==> src/rtl/traffic_light_ctrl_param.sv <==
// Two-road traffic light controller with demand-driven greens and a flash mode.
// Ports:
//   clk, reset_n        : clock and asynchronous active-low reset
//   Sa, Sb              : vehicle present on road A / road B
//   flash_en            : request flashing (night/fault) mode
//   Ra, Ya, Ga          : road A lamps
//   Rb, Yb, Gb          : road B lamps
//   state_o             : current state code (debug)
module traffic_light_ctrl_param #(
  parameter int unsigned TW           = 4,
  parameter int unsigned MIN_GREEN    = 4,
  parameter int unsigned MAX_GREEN    = 8,
  parameter int unsigned YELLOW_TIME  = 2,
  parameter int unsigned ALL_RED_TIME = 1,
  parameter int unsigned FLASH_HALF   = 3
) (
  input  logic       clk,
  input  logic       reset_n,
  input  logic       Sa,
  input  logic       Sb,
  input  logic       flash_en,
  output logic       Ra,
  output logic       Ya,
  output logic       Ga,
  output logic       Rb,
  output logic       Yb,
  output logic       Gb,
  output logic [2:0] state_o
);

  localparam int unsigned LAMP_W = 6;

  // Last timer value of each dwell; transitions fire on these.
  localparam logic [TW-1:0] MIN_LAST    = TW'(MIN_GREEN - 1);
  localparam logic [TW-1:0] MAX_LAST    = TW'(MAX_GREEN - 1);
  localparam logic [TW-1:0] YELLOW_LAST = TW'(YELLOW_TIME - 1);
  localparam logic [TW-1:0] RED_LAST    = TW'(ALL_RED_TIME - 1);
  localparam logic [TW-1:0] FLASH_LAST  = TW'(FLASH_HALF - 1);
  localparam logic [TW-1:0] TIMER_MAX   = '1;

  // Lamp vector order: {Ra, Ya, Ga, Rb, Yb, Gb}
  localparam logic [LAMP_W-1:0] LAMPS_RESET = 6'b001100;

  typedef enum logic [2:0] {
    A_GREEN  = 3'd0,
    A_YELLOW = 3'd1,
    RED_AB   = 3'd2,
    B_GREEN  = 3'd3,
    B_YELLOW = 3'd4,
    RED_BA   = 3'd5,
    FLASH    = 3'd6
  } state_t;

  state_t              state, state_next;
  logic [TW-1:0]       timer, timer_next;
  logic                phase, phase_next;
  logic                timer_clr;
  logic [LAMP_W-1:0]   lamps, lamps_next;

  // State, timer, flash phase and lamp registers
  always_ff @(posedge clk or negedge reset_n) begin
    if (!reset_n) begin
      state <= A_GREEN;
      timer <= '0;
      phase <= 1'b0;
      lamps <= LAMPS_RESET;
    end else begin
      state <= state_next;
      timer <= timer_next;
      phase <= phase_next;
      lamps <= lamps_next;
    end
  end

  // Next-state, flash phase and timer-clear decision
  always_comb begin
    state_next = state;
    phase_next = 1'b0;
    timer_clr  = 1'b0;
    case (state)
      A_GREEN: begin
        if (flash_en || ((timer >= MIN_LAST) && Sb)) state_next = A_YELLOW;
      end
      A_YELLOW: begin
        if (timer == YELLOW_LAST) state_next = RED_AB;
      end
      RED_AB: begin
        if (timer == RED_LAST) state_next = flash_en ? FLASH : B_GREEN;
      end
      B_GREEN: begin
        if (flash_en || ((timer >= MIN_LAST) && (!Sb || Sa)) || (timer == MAX_LAST))
          state_next = B_YELLOW;
      end
      B_YELLOW: begin
        if (timer == YELLOW_LAST) state_next = RED_BA;
      end
      RED_BA: begin
        if (timer == RED_LAST) state_next = flash_en ? FLASH : A_GREEN;
      end
      FLASH: begin
        phase_next = phase;
        if (!flash_en) begin
          state_next = RED_BA;
        end else if (timer == FLASH_LAST) begin
          phase_next = ~phase;
          timer_clr  = 1'b1;
        end
      end
      default: state_next = A_GREEN;
    endcase
    // Flash always starts with the lit half
    if ((state_next == FLASH) && (state != FLASH)) phase_next = 1'b1;
  end

  // Dwell timer: restarts on state change or flash half-period, else saturates
  always_comb begin
    timer_next = timer;
    if ((state_next != state) || timer_clr) begin
      timer_next = '0;
    end else if (timer != TIMER_MAX) begin
      timer_next = timer + TW'(1);
    end
  end

  // Lamps are decoded from the next state so the registered copy tracks state
  always_comb begin
    lamps_next = '0;
    case (state_next)
      A_GREEN:        lamps_next = 6'b001100;
      A_YELLOW:       lamps_next = 6'b010100;
      RED_AB, RED_BA: lamps_next = 6'b100100;
      B_GREEN:        lamps_next = 6'b100001;
      B_YELLOW:       lamps_next = 6'b100010;
      FLASH:          lamps_next = {1'b0, phase_next, 1'b0, phase_next, 2'b00};
      default:        lamps_next = '0;
    endcase
  end

  assign {Ra, Ya, Ga, Rb, Yb, Gb} = lamps;
  assign state_o = state;

endmodule

==> config.mk <==
export PLATFORM = ihp-sg13g2
export DESIGN_NAME = traffic_light_ctrl_param
export DESIGN_NICKNAME = d
export VERILOG_FILES = /design/src/rtl/traffic_light_ctrl_param.sv
export SDC_FILE = /design/constraint.sdc
export NUM_CORES = 1
export LEC_CHECK = 0
export BUFFER_PORTS_ARGS = -buffer_cell sg13g2_buf_1
export CAP_MARGIN = 20
export CELL_PAD_IN_SITES_DETAIL_PLACEMENT = 1
export CELL_PAD_IN_SITES_GLOBAL_PLACEMENT = 1
export CORE_ASPECT_RATIO = 1.2
export CORE_UTILIZATION = 25
export CTS_CLUSTER_SIZE = 8
export DETAILED_ROUTE_END_ITERATION = 7
export PLACE_DENSITY_LB_ADDON = 0.2
export SYNTH_ARGS = -nofsm -noshare
export SYNTH_HDL_FRONTEND = slang
export SYNTH_SLANG_ARGS = --single-unit
==> constraint.sdc <==
create_clock -name clk -period 1.06 [get_ports clk]
set_input_delay 0.106 -clock clk [delete_from_list [all_inputs] [get_ports clk]]
set_output_delay 0.106 -clock clk [all_outputs]
set_load 0.02 [all_outputs]
# Word level (Yosys, flattened, before mapping)
# Index checks and enable logic that the tools add are counted.
[word_totals] register_bits=14
[op_classes] n_reduce_logical=14 add_sub_neg=1 n_bitwise=1 n_eq_ne=18 n_lt_le_gt_ge=1 n_mux=20
[op_table] op="$pmux 6 s6" n=1
[op_table] op="$mux 3" n=9
[op_table] op="$pmux 3 s7" n=1
[op_table] op="$eq 3x3->1 const B" n=6
[op_table] op="$eq 3x2->1 const B" n=4
[op_table] op="$mux 4" n=2
[op_table] op="$mux 1" n=7
[op_table] op="$eq 3x1->1 const B" n=2
[op_table] op="$logic_not 3->1" n=2
[op_table] op="$logic_or 1x1->1" n=5
[op_table] op="$add 4x1->4 const B" n=1
[op_table] op="$eq 4x1->1 const B" n=1
[op_table] op="$eq 4x2->1 const B" n=1
[op_table] op="$eq 4x3->1 const B" n=1
[op_table] op="$ge 4x2->1 const B" n=1
[op_table] op="$logic_not 4->1" n=1
[op_table] op="$ne 4x4->1 const B" n=1
[op_table] op="$logic_and 1x1->1" n=3
[op_table] op="$ne 3x3->1" n=1
[op_table] op="$ne 3x3->1 const B" n=1
[op_table] op="$reduce_bool 2->1" n=1
[op_table] op="$reduce_or 2->1" n=1
[op_table] op="$logic_not 1->1" n=1
[op_table] op="$not 1->1" n=1

# Logic depth before layout (Yosys ltp)
# Gate-level depths: netlist (run 1).
[logic_depth] word_depth=11 mapped_depth=7 depth_no_buf=6

# Worst setup path before layout (run 1)
# Ideal clock, no wire load.
[synth_path] path_type="register -> register" startpoint="register state[2] (netlist: state_o[2])" endpoint="register timer[3]" t_required_ns=0.939 setup_ns=0.121 slack_ns=-0.036 stages_incl_launch_ff=8 arrival_ns=0.975 cell_sequence="dfrbpq_1 > buf_8 > nand2b_1 > nand2b_1 > nor3_1 > o21ai_1 > a21oi_2 > nor2b_1"
[synth_via] elab_chain_cells=5
[synth_rtl] item="from (decl)" line_no="54" rtl="state_t state, state_next;"
[synth_rtl] item="from (signal assigned)" line_no="68" rtl="state <= state_next;"
[synth_rtl] item="$eq 3x3->1 (tied with other cells)" line_no="80" rtl="case (state)"
[synth_rtl] item="$pmux 3 s7" line_no="80"
[synth_rtl] item="$ne 3x3->1" line_no="118" rtl="if ((state_next != state) || timer_clr) begin"
[synth_rtl] item="$logic_or 1x1->1 (*)" line_no="118"
[synth_rtl] item="$mux 4 or $reduce_bool 2->1 (tied branches)"
[synth_rtl] item="to (signal assigned)" line_no="69" rtl="timer <= timer_next;"
[synth_rtl] item="to (decl)" line_no="55" rtl="logic [TW-1:0] timer, timer_next;"
# Mark *: on every way between the ends. The rest lies on a longest branch, timed or not.
# A chain may end at the register's enable or synchronous reset.

# Final worst setup path (run 1)
[layout_path] startpoint="register timer[3]" endpoint="register timer[3]"
[layout_via] elab_chain_cells=9
[layout_rtl] item="$ge 4x2->1" line_no="82, 91"
[layout_rtl] item="$logic_and 1x1->1" line_no="91" rtl="if (flash_en || ((timer >= MIN_LAST) && (!Sb || Sa)) || (timer == MAX_LAST))"
[layout_rtl] item="$logic_or 1x1->1 (2 in a row)" line_no="91"
[layout_rtl] item="$mux 3" line_no="91"
[layout_rtl] item="$pmux 3 s7" line_no="80"
[layout_rtl] item="$ne 3x3->1" line_no="118"
[layout_rtl] item="$logic_or 1x1->1" line_no="118"
[layout_rtl] item="$mux 4 or $reduce_bool 2->1 (tied branches)"
# Parallel ways exist; a longest one is shown, timed or not. The select of a mux whose other input is x is not followed.

==> results of run 1 <==
-- cells in the mapped netlist, types with 3 or more instances --
library cell and count:
o21ai_1 6, nor2_1 8, nor2b_1 4, a22oi_1 3, inv_1 6, dfrbpq_1 14
a21oi_1 6, buf_8 3, or2_1 3, and2_1 6, nor3_1 5, nand2_1 8
nand2b_1 4, a221oi_1 3
-- worst paths after layout --
| path | start | endpoint | slack, ns |
|---|---|---|---|
| max | timer[3]$_DFFE_PN0P_ | timer[3]$_DFFE_PN0P_ | -0.09 |
| max in group asynchronous | reset_n | lamps[1]$_DFF_PN0_ | 0.62 |
| min | reset_n | state_o[0]$_DFF_PN0_ | 0.24 |
| min in group clk | flash_en | state_o[2]$_DFF_PN0_ | 0.39 |
| max reg2reg | timer[3]$_DFFE_PN0P_ | timer[3]$_DFFE_PN0P_ | -0.09 |
| min reg2reg | phase$_DFF_PN0_ | phase$_DFF_PN0_ | 0.46 |
-- stage by stage --
| step | setup WS [ns] | hold WS [ns] | setup TNS [ns] | util [%] | instance area [µm²] |
|---|---|---|---|---|---|
| after detailed placement | -0.112 | 0.364 | -0.772 | 31.6 | 1920 |
| after global placement | -0.117 | 0.367 | -0.781 | 31.6 | 1920 |
| after floorplan | 0.0121 | 0.203 | 0 | - | 1620 |
| final | -0.0862 | 0.240 | -0.572 | 35.6 | 2160 |
| after CTS | -0.0670 | 0.241 | -0.567 | 34.1 | 2070 |
| after global routing | -0.162 | 0.255 | -1.55 | 35.6 | 2160 |
-- state kept, by name, summed over array words and instances (netlist names) --
signal and flops:
timer 4, phase 1, state_o 3, lamps 6
-- per-layer routing --
layer   part of all wire, %  vias to the layer above
Metal5                    0                        -
Metal4                 0.81                        0
Metal3                   41                        8
Metal2                   58                      429
Metal1                    -                      503
-- kinds of logic after synthesis --
family,count (synthesis),share of synthesized area [%]
AND/OR/NAND/NOR,53,31.2
AO/OA/AOI/OAI,22,14.8
flip-flops,14,42.4
buffers and inverters,9,6.39
multiplexers,3,3.48
XOR/XNOR,2,1.79
-- cell type report --
class,instances,area (µm²),area share (%)
Clock buffer,4,50.8,2.35
Inverter,6,32.7,1.51
Multi-Input combinational cell,80,885,41.0
Sequential cell,14,697,32.2
Timing Repair Buffer,64,495,22.9
-- report_power, final --
group,internal [mW],total (mW),switching [mW]
clock network,0.115,0.218,0.103
registers,1.01,1.13,0.120
logic,0.714,1.45,0.740
-- repair_timing --
action	in CTS	in global routing
endpoints found under the setup margin	13	13
resized for setup	9	11
setup buffers	9	5
pin swaps	7	9
==> results by group, run 1 <==
Routing
  • Metal3 WL: 1.47 mm
  • # DRC: 0
  • Post-detailed-route count of antenna-violating nets: 0
  • Metal2 wire length: 2.10 mm
  • WL/cell: 21.4 µm
  • Number of DRC markers in iteration 0: 59
  • Metal4 WL: 29 µm
  • Vias per Instance: 5.60
  • Post-Route WL: 3.60 mm
  • Vias: 940
  • Pre-antenna DRT Iters: 4

Worst setup path
  • R2R depth: 6
  • Critical path type: flop to flop
  • Crit path required time: 1.12 ns
  • Crit-path cells: or2_2 -> o21ai_1 -> a221oi_1 -> nand3b_1 -> a21oi_2 -> nor2b_1
  • CP Capture Type: flop
  • Crit path depth: 6
  • CP top delay family: simple AND/OR/NAND/NOR gates
  • Slowest cell on crit path: dfrbpq_2
  • Worst Path Max Fanout: 7
  • Startpoint Class: flop
  • Buf+Inv Stages, Crit Path: 0
  • CP arrival: 1.20 ns
  • Critical Path Max Stage Delay: 0.22 ns

CTS
  • Root Driver: buf_4
  • CTS tree: done
  • Clock sink total: 14
  • Worst-skew pair later-pin latency: 0.17 ns
  • Clock Pin Slew Worst Setup and Hold Paths: 0.05 ns
  • CTS Buf Count: 3
  • Hold_buf cts: 0
  • H-tree depth: 1
  • Max Buffers Root-to-Sink: 2

Timing
  • Slew Viols, Final: 0
  • Measured slew at the worst slew-check pin: 0.202 ns
  • Fmax: 0.872 GHz
  • Pins over their fanout limit: 0
  • Final setup fails: 11
  • Clock Skew: 0.00348 ns
  • Slew headroom: 91.9%
  • Fin crit share: 108%
  • Final min period: 1.15 ns
  • Final Hold Fails: 0
  • RSZ-0062 raised after global routing: yes
  • Final worst slack: -0.0862 ns

Flow run
  • Maxcap violations: 0

Place
  • Placed Cells incl. Taps: 150
  • Final Wtd Congestion: 0.464
  • Buffers on Ports: 13
  • Post-DP HPWL: 2.87 mm

Global routing
  • Metal2 Use GR: 10.5%
  • Busiest grt layer: Metal2
  • Metal4 usage: 0%
  • Vias in the first global route: 956
  • Grt ovf: 0
  • Largest net degree at the start of global routing: 9
  • Initial antenna violation count: 0
  • Tot GR Track Use: 3.86%
  • Global-route wire length before repair: 5.94 mm
  • Metal3 Usage GRT: 5.56%

Synthesis
  • Synth cell types: 31
  • Biggest area consumer among synthesized cells: dfrbpq_1
  • Top cells by area, synth: dfrbpq_1, buf_8, nand2_1
  • Ys flop type: dfrbpq_1
  • Post-synthesis cell area: 1620 µm²
  • Post-Syn Nets: 108
  • YS warnings: 1
  • Synthesized area per cell: 15.7 µm²
  • Synth Instances: 103
  • Share of the synthesized area in the top cell type: 42.4%
  • Seq/Total Area, Yosys: 42.4%
  • Seq cells post-synth: 14

Floorplanning
  • Initial core utilization: 26.7%
  • FP Rows: 22
  • Tap cells: 0
  • Core region area: 6070 µm²
  • DIE WIDTH: 108 µm
  • I/O pin count: 14
  • Die area: 13400 µm²
  • Die Ht: 123 µm

Worst hold path
  • Worst Hold Class: input port to async pin

Final layout
  • Commonest non-fill, non-tap cell in the layout: buf_1
  • Commonest cells after routing, fill and taps aside: buf_1, dfrbpq_1, buf_2
  • Post-route insts no fill: 168
  • Area Growth Syn to Fin: 33.5%
  • Nets: 174
  • Layout cell share with drive strength beyond 1: 22.0%
  • ANT cells: 0
  • Fill cell count: 465

Power
  • Total Power: 2.80 mW
  • Peak VDD IR: 8660 µV
  • PwrDens: 1300 nW/µm²
  • Leakage: 235 nW

Status
  • Failing checks: setup timing
  • Run status: complete, but fails checks
Note: power is estimated with default switching activity, not from simulation.
==> run 2, diff against run 1 <==
--- a/config.mk
+++ b/config.mk
@@ -14,6 +14,7 @@
 export CTS_CLUSTER_SIZE = 8
 export DETAILED_ROUTE_END_ITERATION = 7
 export PLACE_DENSITY_LB_ADDON = 0.2
+export RECOVER_POWER = 100
 export SYNTH_ARGS = -nofsm -noshare
 export SYNTH_HDL_FRONTEND = slang
 export SYNTH_SLANG_ARGS = --single-unit
==> constraint.sdc (replaced) <==
create_clock -name clk -period 1.06 [get_ports clk]
set_input_delay 0.053 -clock clk [delete_from_list [all_inputs] [get_ports clk]]
set_output_delay 0.053 -clock clk [all_outputs]
set_load 0.02 [all_outputs]
==> results by group, run 2 (same netlist as run 1, synthesis figures left out) <==
Global routing
  • Initial antenna violation count: 0 (unchanged)
  • Tot GR Track Use: 3.94% (+0.084 points)
  • Global-route wire length before repair: 5.99 mm (+0.84%)
  • Grt ovf: 0 (unchanged)
  • Vias in the first global route: 984 (+2.9%)
  • Largest net degree at the start of global routing: 9 (unchanged)

Floorplanning
  • Core region area: 6070 µm² (unchanged)
  • Die Ht: 123 µm (unchanged)
  • I/O pin count: 14 (unchanged)
  • Initial core utilization: 26.7% (unchanged)
  • Die area: 13400 µm² (unchanged)
  • DIE WIDTH: 108 µm (unchanged)
  • FP Rows: 22 (unchanged)
  • Tap cells: 0 (unchanged)

Timing
  • Fin crit share: 109% (+0.87 points)
  • Final min period: 1.16 ns (+0.00927 ns)
  • Slew Viols, Final: 0 (unchanged)
  • Fmax: 0.865 GHz (-0.80%)
  • Measured slew at the worst slew-check pin: 0.235 ns (+0.0324 ns)
  • Final Hold Fails: 0 (unchanged)
  • Clock Skew: 0.00143 ns (-0.00205 ns)
  • Final setup fails: 10 (-1)
  • Final worst slack: -0.0955 ns (-0.00927 ns)
  • Pins over their fanout limit: 0 (unchanged)
  • Slew headroom: 90.6% (-1.3 points)
  • RSZ-0062 raised after global routing: yes

Worst setup path
  • Crit-path cells: buf_2 -> nor4_2 -> buf_1 -> a21o_1 -> a22oi_1 -> o21ai_1 -> buf_1 -> a221oi_1
  • CP Capture Type: flop
  • Critical path's most frequent cell: buf_1
  • Slowest cell on crit path: dfrbpq_2
  • R2R depth: 8 (+2)
  • Crit path required time: 1.10 ns (-0.02 ns)
  • CP top delay family: buffers and inverters
  • Worst Path Max Fanout: 6 (-1)
  • Critical path type: flop to flop
  • RR Endpoint: timer[0]$_DFFE_PN0P_
  • CP arrival: 1.20 ns (about the same)
  • Critical Path Max Stage Delay: 0.22 ns (about the same)
  • Startpoint Class: flop
  • RR Startpoint: timer[2]$_DFFE_PN0P_
  • Setup slack, reg-to-reg: -0.1 ns (about the same)
  • Buf+Inv Stages, Crit Path: 3 (+3)

CTS
  • Clock sink total: 14 (unchanged)
  • Max Buffers Root-to-Sink: 2 (unchanged)
  • Root Driver: buf_4
  • Hold_buf cts: 0 (unchanged)
  • H-tree depth: 1 (unchanged)
  • Worst-skew pair later-pin latency: 0.18 ns (about the same)
  • CTS Buf Count: 3 (unchanged)
  • CTS tree: done
  • Clock Pin Slew Worst Setup and Hold Paths: 0.05 ns (about the same)

Routing
  • Vias per Instance: 5.46 (-2.3%)
  • Vias: 907 (-3.5%)
  • Pre-antenna DRT Iters: 4 (unchanged)
  • WL/cell: 21.9 µm (+2.1%)
  • Metal2 wire length: 2.10 mm (+0.14%)
  • Metal4 WL: 86 µm (+200%)
  • # DRC: 0 (unchanged)
  • Number of DRC markers in iteration 0: 59 (unchanged)
  • Post-Route WL: 3.63 mm (+0.92%)
  • Post-detailed-route count of antenna-violating nets: 0 (unchanged)
  • Metal3 WL: 1.45 mm (-1.8%)

Power
  • Clk pwr share: 7.7% (about the same)
  • Flop pwr share: 38.8% (-1.5 points)
  • Switching share of power: 33.9% (-0.48 points)
  • Total Power: 2.92 mW (+4.3%)
  • Peak VDD IR: 12300 µV (+42%)
  • PwrDens: 1330 nW/µm² (+2.7%)
  • P_sw: 0.990 mW (+2.8%)
  • Leakage: 236 nW (+0.42%)
  • P_int: 1.93 mW (+5.1%)
  • Combinational power share: 53.5% (+1.6 points)

Place
  • Buffers on Ports: 13 (unchanged)
  • Placed cell area: 1910 µm² (-0.57%)
  • Final Wtd Congestion: 0.470 (+1.3%)
  • Post-DP HPWL: 2.84 mm (-1.2%)

Final layout
  • Max FFs per register: 6 (unchanged)
  • Commonest non-fill, non-tap cell in the layout: buf_1
  • Nets: 172 (-1.1%)
  • Commonest cells after routing, fill and taps aside: buf_1, nand2_1, dfrbpq_1, dfrbpq_2
  • ANT cells: 0 (unchanged)
  • Largest reg by FF count: lamps
  • Area Growth Syn to Fin: 35.5%
  • Final Util: 36.2% (+0.54 points)
  • Layout cell share with drive strength beyond 1: 24.7% (+2.7 points)
  • Post-route cell area: 2190 µm² (+1.5%)

Worst hold path
  • Worst Hold Class: input port to async pin

Status
  • Failing checks: setup timing
  • Run status: complete, but fails checks

Flow run
  • Maxcap violations: 0 (unchanged)
## run 2: cell types whose count changed in the layout (fill, tap and decap cells not counted), sizes merged
cell and change:
buf -2
## run 2: power by group through the flow
| stage | Combinational [mW] | Clock [mW] | Sequential, mW |
|---|---|---|---|
| after detailed placement | 1.29 | 0 | 1.14 |
| after floorplan | 0.853 | 0 | 1.15 |
| after CTS | 1.40 | 0.233 | 1.13 |
| after global placement | 1.28 | 0 | 1.13 |
| after global routing | 1.75 | 0.252 | 1.16 |
| final | 1.56 | 0.225 | 1.13 |
## run 2: layer usage
metal | vias to the layer above | GRT usage [%] | share of wire, %
Metal1 | 495 | - | -
Metal2 | 402 | 10.8 | 58
Metal3 | 10 | 5.64 | 40
Metal4 | 0 | 0 | 2.4
Metal5 | - | 0 | 0
## run 2: cell type report
cell class | count | area (µm²)
inverter | 6 | 32.7
multi-input combinational | 80 | 894
sequential | 14 | 699
fill | 457 | 3870
clock buffer | 4 | 50.8
timing repair buffer | 62 | 517
## run 2: how the worst max path moves through the flow
stage	slack (ns)	startpoint	depth (start not counted)	endpoint
6_report	-0.1	timer[2]$_DFFE_PN0P_	8	timer[0]$_DFFE_PN0P_
5_1_grt	-0.20	timer[2]$_DFFE_PN0P_	8	timer[2]$_DFFE_PN0P_
4_1_cts	-0.08	timer[0]$_DFFE_PN0P_	7	timer[3]$_DFFE_PN0P_
3_5_place_dp	-0.12	timer[3]$_DFFE_PN0P_	6	timer[3]$_DFFE_PN0P_
3_3_place_gp	-0.14	timer[3]$_DFFE_PN0P_	6	timer[3]$_DFFE_PN0P_
2_1_floorplan	0.01	state_o[2]$_DFF_PN0_	7	timer[3]$_DFFE_PN0P_
## run 2: per-stage QoR
stage	setup slack (ns)	hold WS [ns]	instances	TNS, ns
CTS	-0.0752	0.177	159	-0.441
floorplan	0.0121	0.150	103	0
global placement	-0.142	0.312	146	-0.701
global route	-0.200	0.194	166	-1.74
finish	-0.0955	0.178	166	-0.603
detailed placement	-0.119	0.312	146	-0.611
## run 2: timing repair
| action | in CTS | in global routing |
|---|---|---|
| gates resized for setup | 9 | 14 |
| pin swaps | 8 | 12 |
| setup buffers | 9 | 7 |
| endpoints found under the setup margin | 12 | 13 |
==> run 3, diff against run 2 <==
--- a/config.mk
+++ b/config.mk
@@ -11,6 +11,7 @@
 export CELL_PAD_IN_SITES_GLOBAL_PLACEMENT = 1
 export CORE_ASPECT_RATIO = 1.2
 export CORE_UTILIZATION = 25
+export CTS_BUF_LIST = sg13g2_buf_16
 export CTS_CLUSTER_SIZE = 8
 export DETAILED_ROUTE_END_ITERATION = 7
 export PLACE_DENSITY_LB_ADDON = 0.2
==> results by group, run 3 (same netlist as run 1, synthesis figures left out) <==
Worst setup path
  • Startpoint Class: flop
  • CP arrival: 1.11 ns (-0.09 ns)
  • CP Capture Type: flop
  • Worst Path Max Fanout: 4 (-2)
  • Crit path depth: 8 (unchanged)
  • Critical path's most frequent cell: buf_1
  • Slowest cell on crit path: dfrbpq_2
  • Critical Path Max Stage Delay: 0.20 ns (-0.02 ns)
  • Critical path type: flop to flop
  • Buf+Inv Stages, Crit Path: 3 (unchanged)
  • R2R depth: 8 (unchanged)
  • CP top delay family: buffers and inverters
  • Crit path required time: 1.04 ns (-0.06 ns)
  • Crit-path cells: buf_2 -> nor4_2 -> buf_1 -> a21o_1 -> a22oi_1 -> o21ai_1 -> buf_1 -> a221oi_1

Status
  • Failing checks: setup timing
  • Run status: complete, but fails checks

Final layout
  • Commonest non-fill, non-tap cell in the layout: buf_1
  • Nets: 169 (-1.7%)
  • Max FFs per register: 6 (unchanged)
  • Largest reg by FF count: lamps
  • Commonest cells after routing, fill and taps aside: buf_1, dfrbpq_1, inv_1, nand2_1
  • Layout cell share with drive strength beyond 1: 22.7% (-2.0 points)
  • ANT cells: 0 (unchanged)
  • Final Util: 36.7% (+0.57 points)
  • Area Growth Syn to Fin: 37.7%
  • Post-route cell area: 2230 µm² (+1.6%)

Timing
  • Fin crit share: 106% (-3.1 points)
  • Final worst slack: -0.0629 ns (+0.0326 ns)
  • Final setup fails: 7 (-3)
  • Final Hold Fails: 0 (unchanged)
  • Fmax: 0.891 GHz (+2.9%)
  • RSZ-0062 raised after global routing: yes
  • Slew Viols, Final: 0 (unchanged)
  • Hold Worst Slack: 0.239 ns (+0.0611 ns)
  • Clock Skew: 0.000329 ns (-0.00110 ns)
  • Final min period: 1.12 ns (-0.0326 ns)
  • Slew headroom: 90.5% (-0.12 points)
  • Measured slew at the worst slew-check pin: 0.238 ns (+0.00312 ns)
  • Pins over their fanout limit: 0 (unchanged)

Flow run
  • Maxcap violations: 0 (unchanged)

Global routing
  • Grt ovf: 0 (unchanged)
  • Tot GR Track Use: 4.05% (+0.11 points)
  • Largest net degree at the start of global routing: 9 (unchanged)
  • Global-route wire length before repair: 6.06 mm (+1.2%)
  • Initial antenna violation count: 0 (unchanged)
  • Vias in the first global route: 973 (-1.1%)

Routing
  • Post-detailed-route count of antenna-violating nets: 0 (unchanged)
  • Vias: 888 (-2.1%)
  • Number of DRC markers in iteration 0: 34 (-42%)
  • # DRC: 0 (unchanged)
  • Vias per Instance: 5.45 (-0.29%)
  • Pre-antenna DRT Iters: 4 (unchanged)
  • Post-Route WL: 3.74 mm (+2.9%)
  • WL/cell: 22.9 µm (+4.8%)

Floorplanning
  • FP Rows: 22 (unchanged)
  • Die area: 13400 µm² (unchanged)
  • I/O pin count: 14 (unchanged)
  • Tap cells: 0 (unchanged)
  • DIE WIDTH: 108 µm (unchanged)
  • Die Ht: 123 µm (unchanged)
  • Initial core utilization: 26.7% (unchanged)
  • Core region area: 6070 µm² (unchanged)

Place
  • Placed cell area: 1910 µm² (unchanged)
  • Final Wtd Congestion: 0.470 (unchanged)
  • Post-DP HPWL: 2.84 mm (unchanged)
  • Buffers on Ports: 13 (unchanged)

Power
  • PwrDens: 1420 nW/µm² (+7.0%)
  • Peak VDD IR: 10300 µV (-16%)
  • Leakage: 236 nW (+0.11%)

CTS
  • Max Buffers Root-to-Sink: 2 (unchanged)
  • CTS tree: done
  • CTS Buf Count: 3 (unchanged)
  • Root Driver: buf_16
  • Clock sink total: 14 (unchanged)
  • Hold_buf cts: 0 (unchanged)
  • Worst-skew pair later-pin latency: 0.12 ns (-0.06 ns)
  • H-tree depth: 1 (unchanged)
  • Clock Pin Slew Worst Setup and Hold Paths: 0.02 ns (-0.03 ns)

Worst hold path
  • Worst Hold Class: input port to async pin
run 3: cell types whose count changed in the layout (fill, tap and decap cells not counted), moves of 2 or more:
cell	change
nor3_2	-2
nor3_1	+2
buf_1	-2
buf_4	-4
buf_16	+3
run 3: final timing paths:
| kind | from | end | slack, ns |
|---|---|---|---|
| min | reset_n | state_o[0]$_DFF_PN0_ | 0.24 |
| min in group clk | phase$_DFF_PN0_ | phase$_DFF_PN0_ | 0.40 |
| max reg2reg | timer[0]$_DFFE_PN0P_ | timer[0]$_DFFE_PN0P_ | -0.06 |
| max in group asynchronous | reset_n | timer[0]$_DFFE_PN0P_ | 0.51 |
| min reg2reg | phase$_DFF_PN0_ | phase$_DFF_PN0_ | 0.40 |
| max | timer[0]$_DFFE_PN0P_ | timer[0]$_DFFE_PN0P_ | -0.06 |
run 3: what timing repair did:
| action | CTS | global route |
|---|---|---|
| setup buffers | 10 | 3 |
| pin swaps | 14 | 16 |
| endpoints found under the hold margin | 0 | 0 |
| setup endpoints to repair | 11 | 12 |
| resized for setup | 11 | 10 |
run 3: per-stage QoR:
| stage | std cells | setup TNS (ns) | worst slack, ns | power [mW] |
|---|---|---|---|---|
| 6_report | 163 | -0.281 | -0.0629 | 3.17 |
| 5_1_grt | 163 | -1.34 | -0.160 | 3.40 |
| 4_1_cts | 160 | -0.321 | -0.0743 | 3.12 |
| 3_5_place_dp | 146 | -0.611 | -0.119 | 2.42 |
| 3_3_place_gp | 146 | -0.701 | -0.142 | 2.41 |
| 2_1_floorplan | 103 | 0 | 0.0121 | 2.01 |
run 3: where the power goes:
part | switching [mW] | internal, mW
Sequential | 0.123 | 1.01
Clock | 0.148 | 0.415
Combinational | 0.739 | 0.735
Total | 1.01 | 2.16
run 3: cell type report:
| class | instances | area (µm²) |
|---|---|---|
| Fill cell | 453 | 3840 |
| Multi-Input combinational cell | 80 | 885 |
| Inverter | 6 | 32.7 |
| Timing Repair Buffer | 59 | 472 |
| Clock inverter | 1 | 5.44 |
| Clock buffer | 3 | 136 |
| Sequential cell | 14 | 697 |
run 3: routing by layer:
metal	vias up	track usage, %	wire length, µm
Metal1	489	-	-
Metal2	399	11.3	2250
Metal3	0	5.64	1480
Metal4	0	0	0
Metal5	-	0	0
